`config.mk`:
```
export PLATFORM = asap7
export DESIGN_NAME = adder
export DESIGN_NICKNAME = d
export VERILOG_FILES = /design/src/rtl/adder.sv
export SDC_FILE = /design/constraint.sdc
export NUM_CORES = 1
export LEC_CHECK = 0
export BUFFER_PORTS_ARGS = -buffer_cell BUFx2_ASAP7_75t_R
export CAP_MARGIN = 5
export CORE_ASPECT_RATIO = 1.4
export CORE_MARGIN = 1
export CORE_UTILIZATION = 52
export CORNER = BC
export DETAILED_ROUTE_END_ITERATION = 10
export PLACE_DENSITY = 0.79
export SKIP_LAST_GASP = 1
export SLEW_MARGIN = 30
export SYNTH_ARGS = -nofsm -noshare
export SYNTH_HDL_FRONTEND = slang
export SYNTH_SLANG_ARGS = --single-unit
```
`constraint.sdc`:
```
# times in ps, capacitances in fF
create_clock -name clk -period 320 [get_ports clk]
set_clock_uncertainty 10 [all_clocks]
set_input_delay 96 -clock clk [delete_from_list [all_inputs] [get_ports clk]]
set_output_delay 96 -clock clk [all_outputs]
set_load 2 [all_outputs]
```
`src/rtl/adder.sv`:
```
// adder -- registered signed add/subtract unit with overflow and carry flags.
//
// Purpose:
//   Computes A+B (sub=0) or A-B (sub=1) on two's-complement operands.
//   The result and flags are registered with a latency of exactly one cycle.
//   Subtraction is performed as A + ~B + 1, so carry_out is the true carry
//   for add and the not-borrow for subtract.
//
// Configuration:
//   ADDER_SAT_EN  when defined, an overflowing result saturates to the most
//                 positive or most negative value. When undefined, the
//                 result wraps around. Both builds have identical ports.
//
// Parameters:
//   WORD_WIDTH    operand and result width in bits (legal range 2..64).
//
// Ports:
//   clk        in   rising-edge clock for all state
//   rst_n      in   asynchronous active-low reset
//   in_valid   in   operands valid this cycle
//   sub        in   0 = A+B, 1 = A-B (sampled with in_valid)
//   A, B       in   signed operands, WORD_WIDTH bits
//   out        out  registered signed result, WORD_WIDTH bits
//   out_valid  out  out holds a new result this cycle
//   ovf        out  signed overflow of the registered operation
//   carry_out  out  unsigned carry (add) / not-borrow (sub)
module adder #(
  parameter int WORD_WIDTH = 16
) (
  input  logic                  clk,
  input  logic                  rst_n,
  input  logic                  in_valid,
  input  logic                  sub,
  input  logic [WORD_WIDTH-1:0] A,
  input  logic [WORD_WIDTH-1:0] B,
  output logic [WORD_WIDTH-1:0] out,
  output logic                  out_valid,
  output logic                  ovf,
  output logic                  carry_out
);

  localparam int W = WORD_WIDTH;

  logic [W-1:0] b_eff;
  logic [W:0]   sum_full;
  logic [W-1:0] sum_wrap;
  logic         ovf_next;
  logic         carry_next;
  logic [W-1:0] res_next;

`ifdef ADDER_SAT_EN
  localparam logic [W-1:0] MaxPos = {1'b0, {(W-1){1'b1}}};
  localparam logic [W-1:0] MinNeg = {1'b1, {(W-1){1'b0}}};
`endif

  // Effective addition: subtraction inverts B and injects a carry-in of 1.
  // The sum is formed one bit wider so the top bit is the unsigned carry.
  always_comb begin
    b_eff      = sub ? ~B : B;
    sum_full   = {1'b0, A} + {1'b0, b_eff} + {{W{1'b0}}, sub};
    sum_wrap   = sum_full[W-1:0];
    carry_next = sum_full[W];
    // Overflow: both addends share a sign and the result sign differs.
    ovf_next   = (A[W-1] == b_eff[W-1]) && (sum_wrap[W-1] != A[W-1]);
    res_next   = sum_wrap;
`ifdef ADDER_SAT_EN
    // On overflow the true result lies beyond the range in the direction
    // of the (shared) operand sign, so A's sign picks the clamp value.
    if (ovf_next) begin
      res_next = A[W-1] ? MinNeg : MaxPos;
    end
`endif
  end

  // Result and flag registers. Data only updates on a valid cycle and holds
  // otherwise; out_valid simply follows in_valid by one cycle.
  always_ff @(posedge clk or negedge rst_n) begin
    if (!rst_n) begin
      out       <= '0;
      ovf       <= 1'b0;
      carry_out <= 1'b0;
      out_valid <= 1'b0;
    end else begin
      out_valid <= in_valid;
      if (in_valid) begin
        out       <= res_next;
        ovf       <= ovf_next;
        carry_out <= carry_next;
      end
    end
  end

endmodule

```
==> reports/metrics.cfg, run 1 <==
[status]
outcome=finished clean

[logic_synthesis]
synthTopCellsByArea=DFFASRHQNx1 (18%), XNOR2x2 (12%), AO221x1 (7.6%)
synth_most_common_cell=INVx1
synth.cell_area_sq_um=40.43
syn_inst=335
yosysWarningCount=1
synth.largest_area_cell=DFFASRHQNx1
synth.distinct_cells=39
synth_top_flop_cell=DFFASRHQNx1
yosysTopAreaCellShare_pct=17.81
synth_commonest_cells=INVx1 (40), AO21x1 (32), XNOR2x2 (29)
syn-mean-instance-area_sq_um=0.1207
seq_area_frac_synth_pct=17.81
synth_seq_cells=19
synthArstFlopShare_pct=100.0

[sta]
fin_setup_tns_ps=0
grt_setup_unrepaired=false
layout_min_cycle_time_ps=285.3
max_freq_mhz=3505
finalCritPeriodShare_pct=89.15
setup_violations=0
maxSlewViolCount=0
tightest_slew_ps=64.59
max_slew_margin_pct=79.82
final-hold-violation-count=0

[clock_tree]
cts_tree=done
insertion_delay_ps=33
clock_sinks=19
cts_buffers=3
hold_buffers=0
post_cts_resized=0
cts_buffer_depth=2
h-tree-depth=1
cts_root_buf=BUFx2
post-cts-setup-buffers=0
clk_pin_slew_ps=23

[die]
initial_core_util_pct=53.27
die_area_sq_um=117.5
die_w_um=9.452
rows=38
coreArea_sq_um=75.90
die_height_um=12.43
ios=55

[worst_setup_path]
crit_fanout=4
crit_path_end_kind=register
slowest_delay_ps=34
startpoint_type=input port
cp.required_ps=329
cp.arrival_ps=295
path_class=in2reg
cp_slowest_cell=OR5x1
crit_chain=BUFx2 > AND2x2 > AO21x1 > FAx1 > INVx1 > OR5x1 > OA211x2 > OA211x2 > AO21x1 > AOI221x1

[place]
port_buffers=54
place_congestion=0.5081
place_hpwl_um=604.7

[grt]
grt-ovfl-total=0
grt_pass1_vias=2948
grt.total_usage_pct=7.475
grt_pass1_wl_um=1198
grt_max_degree=41

[hold_path]
worstHoldPathType=reg2reg

[power_and_ir_drop]
p_leak_nw=26.76
p_per_area_nw_per_um2=8794
peakVddDrop_v=0.001658

[routing]
vias=3124
drt_pass1_iterations=4
viasPerCell=6.522
drt-initial-drc-count=128
wl_per_cell_um=1.482
drt-total-wl_um=710
antenna_left=0
drc=0

[job]
maxCapViolCount=0

[finish]
antennaDiodeCount=0
syn_to_final_growth_pct=16.37
drive_above_1_share_pct=42.68
fin_nets=441
post-route-util_pct=61.99
fill_cells=464

==> flip-flops by register name (all words and copies together) (netlist names) <==
register and count:
out 16, carry_out 1, out_valid 1, ovf 1
==> placed cells by master, fill, tap and decap left out, types with 14 or more instances in the layout <==
cell	n
TIEHIx1	19
DFFASRHQNx1	19
AO221x1	21
OA21x2	14
NOR2x1	19
XNOR2x2	29
AO21x1	32
BUFx2	58
INVx1	40
AND3x1	15
NAND2x1	16
AND2x2	20
==> path summary, 6_finish.rpt <==
check	startpoint	endpoint	slack (ps)	cells past startpoint
hold reg to reg	out[14]	out[14]	36	1
min in group asynchronous	rst_n	out[15]	56	1
setup reg to reg	carry_out	carry_out	214	3
setup / recovery	B[0]	out[14]	35	10
hold / removal	out[14]	out[14]	36	1
max in group asynchronous	rst_n	out[2]	229	1
==> metrics by stage <==
stage | worst slack, ps | area [sq um] | std cells | power [mW] | hold WS [ps]
2_1_floorplan | -4.982 | 41.68 | 353 | 0.3238 | 33.46
3_3_place_gp | 1.443 | 46.76 | 475 | 0.3727 | 35.56
3_5_place_dp | -0.4558 | 46.76 | 475 | 0.3752 | 35.85
4_1_cts | 34.93 | 47.05 | 479 | 0.4157 | 35.89
5_1_grt | 29.66 | 47.05 | 479 | 0.4295 | 37.58
6_report | 34.71 | 47.05 | 479 | 0.4138 | 35.68
==> power breakdown <==
group | internal, mW | switching (mW) | leakage (nW)
Sequential | 0.103 | 0.0120 | 2.27
Combinational | 0.134 | 0.123 | 24.3
Clock | 0.0167 | 0.0251 | 0.174
Total | 0.253 | 0.160 | 26.8
==> worst max-delay path: cells and delay by family <==
kind	cells	cell delay [ps]
AO/OA/AOI/OAI	5	103
AND/OR/NAND/NOR	2	50
buffers and inverters	2	23
adder cells (fa/ha/maj)	1	21
==> routing by layer <==
metal	wire length (um)	track usage, %	up-vias
M7	0	0	-
M6	0	0	0
M5	27	2.251	0
M4	50	1.728	31
M3	360	16.04	122
M2	271	16.18	1670
M1	-	-	1301
==> layout make-up <==
class	count	area, sq um	area share, %
Sequential cell	19	7.203	15.31
Tie cell	19	0.8311	1.766
Tap cell	76	2.216	4.710
Clock buffer	4	0.2916	0.6198
Timing Repair Buffer	63	4.841	10.29
Inverter	41	1.837	3.905
Multi-Input combinational cell	257	29.83	63.40
==> logic make-up after synthesis <==
family | Yosys count | share of synthesized area (%)
buffers and inverters | 58 | 8.294
XOR/XNOR | 40 | 15.90
adder cells (fa/ha/maj) | 3 | 1.154
flip-flops | 19 | 17.81
AO/OA/AOI/OAI | 113 | 33.65
other | 1 | 0.1082
AND/OR/NAND/NOR | 101 | 23.08
(Power assumes the default switching activity.)
==> run 2, diff against run 1 <==
- CORE_UTILIZATION: 52 -> 25
- PLACE_DENSITY: 0.79 -> not set
==> reports/metrics.cfg, run 2 (same netlist as run 1, synthesis figures left out) <==
[finish]
largest_register_ff_count=16
finalNonFillerCells=518
fin_nets=446
drive_above_1_share_pct=43.38
post-route-util_pct=30.59
final_common_cell=BUFx2
syn_to_final_growth_pct=20.12
fin_area_sq_um=48.57
antennaDiodeCount=0
top_register=out
layout_common_cells=BUFx2 (55), INVx1 (40), AO21x1 (32)

[clock_tree]
cts_buffers=3
insertion_delay_ps=38
h-tree-depth=1
post_cts_resized=0
clock_sinks=19
post-cts-setup-buffers=0
hold_buffers=0
cts_buffer_depth=2
cts_root_buf=BUFx4
cts_tree=done
clk_pin_slew_ps=16

[power_and_ir_drop]
internal-power_uw=266.1
p_per_area_nw_per_um2=8871
p_leak_nw=27.21
p_comb_share_pct=60.8
switchingPower_uw=164.7
swShare_pct=38.23
peakVddDrop_v=0.002334
pwr-share-clk_pct=12.3
p_seq_share_pct=26.9

[place]
place_hpwl_um=743
place_ws_ps=-3.144
placed_cell_area_sq_um=48.19
place_congestion=0.5398
dp.cells=514
port_buffers=54

[grt]
grt_max_degree=29
grt.total_usage_pct=4.701
grt_pass1_vias=3144
grt-ovfl-total=0
grt_pass1_wl_um=1396

[die]
die_area_sq_um=217.3
coreArea_sq_um=158.8
die_height_um=17.05
die_w_um=12.75
rows=55
initial_core_util_pct=25.46
ios=55

[routing]
vias=3129
drt-initial-drc-count=116
wl_per_cell_um=1.631
viasPerCell=6.041
drt_pass1_iterations=4
drc=0
drt-total-wl_um=845
antenna_left=0

[worst_setup_path]
crit_path_end_kind=register
crit_fanout=4
r2r_slack_ps=214
path_class=in2reg
r2r-start=carry_out
ff2ff_path_depth=3
cp.required_ps=335
r2r-end=carry_out
cp.arrival_ps=297
startpoint_type=input port

[status]
outcome=finished clean

[hold_path]
holdPathEnd=out[11]
min_path_cells=1
min-delay-start=out[11]
worstHoldPathType=reg2reg

[sta]
maxSlewViolCount=0
max_slew_margin_pct=77.92
final-hold-violation-count=0
finalCritPeriodShare_pct=88.16
tightest_slew_ps=70.65
max_freq_mhz=3545
fin_setup_tns_ps=0
layout_setup_ws_ps=37.87
setup_violations=0
grt_setup_unrepaired=false
layout_min_cycle_time_ps=282.1

[job]
maxCapViolCount=0

-- run 2: stage by stage --
| stage | hold WS [ps] | total power, mW |
|---|---|---|
| 2_1_floorplan | 33.46 | 0.3238 |
| 5_1_grt | 39.52 | 0.4482 |
| 4_1_cts | 38.16 | 0.4349 |
| 3_5_place_dp | 38.07 | 0.3821 |
| 3_3_place_gp | 36.83 | 0.3793 |
| 6_report | 37.07 | 0.4308 |
-- run 2: final cells by class --
type / instances / area [sq um]
fillers: 812 / 110.2
multi-input cells: 257 / 29.83
flip-flops and latches: 19 / 7.203
repair buffers: 68 / 5.278
well taps: 110 / 3.208
inverters: 41 / 1.837
tie cells: 19 / 0.8311
clock buffers: 4 / 0.3791
-- run 2: worst max-delay path by stage --
stage,start,endpoint,slack [ps],depth (start not counted)
after global routing,B[0],out[14],32,10
final,B[0],out[14],38,10
after CTS,B[0],out[14],37,10
after detailed placement,B[0],out[14],-3,10
after floorplan,sub,out[14],-5,11
after global placement,B[0],out[14],-0.2,10
-- run 2: worst max-delay path: stages --
cell	delay [ps]
BUFx2	14
AND2x2	16
AO21x1	18
FAx1	21
INVx1	8
OR5x1	34
OA211x2	29
OA211x2	28
AO21x1	18
AOI221x1	11
-- run 2: power groups by stage --
stage | logic, mW | clock network, mW | registers [mW]
floorplan | 0.208 | 0 | 0.116
global placement | 0.261 | 0 | 0.118
detailed placement | 0.264 | 0 | 0.118
CTS | 0.264 | 0.0544 | 0.116
global route | 0.275 | 0.0563 | 0.117
finish | 0.262 | 0.0531 | 0.116
-- run 2: per-layer routing --
layer | track usage (%) | wire (um)
M2 | 9.230 | 317
M3 | 11.10 | 461
M4 | 0.6023 | 31
M5 | 1.602 | 35
M6 | 0 | 0
M7 | 0 | 0
==> run 3, diff against run 2 <==
- CELL_PAD_IN_SITES_DETAIL_PLACEMENT: not set -> 0
- CELL_PAD_IN_SITES_GLOBAL_PLACEMENT: not set -> 1
- PLACE_DENSITY_LB_ADDON: not set -> 0.1
- SLEW_MARGIN: 30 -> 20
==> reports/metrics.cfg, run 3 (same netlist as run 1, synthesis figures left out) <==
[routing]
antenna_left=0
drt-total-wl_um=936
drc=0
viasPerCell=6.123
vias=3178
drt-initial-drc-count=86
drt_pass1_iterations=3
wl_per_cell_um=1.803

[clock_tree]
hold_buffers=0
h-tree-depth=1
cts_buffer_depth=2
cts_root_buf=BUFx4
cts_buffers=3
post_cts_resized=0
post-cts-setup-buffers=0
clock_sinks=19
insertion_delay_ps=39
clk_pin_slew_ps=16
cts_tree=done

[finish]
finalNonFillerCells=519
multi_input_area_sq_um=29.83
top_register=out
fill_cells=803
antennaDiodeCount=0
largest_register_ff_count=16
syn_to_final_growth_pct=20.34
drive_above_1_share_pct=43.52
final_common_cell=BUFx2
register_area_sq_um=7.203
post-route-util_pct=30.64
fin_nets=447
layout_common_cells=BUFx2 (55), INVx1 (40), AO21x1 (32)

[sta]
setup_violations=0
max_slew_margin_pct=79.57
max_freq_mhz=3538
finalCritPeriodShare_pct=88.32
maxSlewViolCount=0
tightest_slew_ps=65.38
final-hold-violation-count=0
layout_min_cycle_time_ps=282.6
layout_setup_ws_ps=37.36
grt_setup_unrepaired=false
fin_setup_tns_ps=0

[grt]
grt-ovfl-total=0
grt_max_degree=23
grt_pass1_wl_um=1479
grt.total_usage_pct=5.246
grt_pass1_vias=3027

[worst_setup_path]
cp.arrival_ps=298
r2r-end=carry_out
cp.required_ps=335
r2r-start=carry_out
startpoint_type=input port
ff2ff_path_depth=3
path_class=in2reg
crit_path_end_kind=register
r2r_slack_ps=214
crit_fanout=4

[hold_path]
holdPathEnd=out[9]
min_path_cells=1
min-delay-start=out[9]
worstHoldPathType=reg2reg

[die]
rows=55
ios=55
die_area_sq_um=217.3
die_height_um=17.05
die_w_um=12.75
coreArea_sq_um=158.8
initial_core_util_pct=25.46

[place]
place_ws_ps=-4.324
dp.cells=515
place_congestion=0.5331
port_buffers=54
place_hpwl_um=798.8

[power_and_ir_drop]
peakVddDrop_v=0.002791
internal-power_uw=265.8
p_total_uw=433.9
p_per_area_nw_per_um2=8918
p_comb_share_pct=60.6
switchingPower_uw=168.0
pwr-share-clk_pct=12.7
p_seq_share_pct=26.7
swShare_pct=38.72
p_leak_nw=27.27

[job]
maxCapViolCount=0

[status]
outcome=finished clean

[run 3: worst max path at each step]
stage / start / endpoint / slack, ps / cells after the start
6_report: B[0] / out[14] / 37 / 10
5_1_grt: B[0] / out[14] / 30 / 10
4_1_cts: B[0] / out[14] / 37 / 10
3_5_place_dp: B[0] / out[14] / -4 / 10
3_3_place_gp: B[0] / out[14] / -0.5 / 10
2_1_floorplan: sub / out[14] / -5 / 11
[run 3: power groups by stage]
| stage | clock (mW) | sequential [mW] | combinational, mW |
|---|---|---|---|
| after floorplan | 0 | 0.116 | 0.208 |
| after global placement | 0 | 0.118 | 0.265 |
| after detailed placement | 0 | 0.118 | 0.266 |
| after CTS | 0.0567 | 0.116 | 0.266 |
| after global routing | 0.0590 | 0.117 | 0.278 |
| final | 0.0552 | 0.116 | 0.263 |
[run 3: through the flow]
| step | hold WS (ps) | cell area [sq um] |
|---|---|---|
| detailed placement | 36.36 | 48.27 |
| finish | 36.24 | 48.65 |
| CTS | 36.57 | 48.65 |
| global route | 38.67 | 48.65 |
| global placement | 36.57 | 48.27 |
| floorplan | 33.46 | 41.68 |
[run 3: per-layer routing]
metal  part of all wire (%)  routed length (um)  vias up  global-route usage [%]
M1                        -                   -     1313                       -
M3                       48                 452       92                   10.74
M7                        0                   0        -                       0
M5                      3.6                  34        0                   1.734
M6                        0                   0        0                       0
M4                      4.3                  40       30                   1.004
M2                       44                 410     1743                   12.00
[run 3: area by class of cell]
type | instances | area share, %
clock buffer | 4 | 0.7791
inverter | 41 | 3.776
multi-input combinational | 257 | 61.31
sequential | 19 | 14.80
tap | 110 | 6.593
tie | 19 | 1.708
timing repair buffer | 69 | 11.03
[run 3: worst max-delay path, cell delays in order]
cell and delay (ps):
BUFx2 15, AND2x2 16, AO21x1 18, FAx1 21
INVx1 9, OR5x1 35, OA211x2 30, OA211x2 28
AO21x1 18, AOI221x1 10
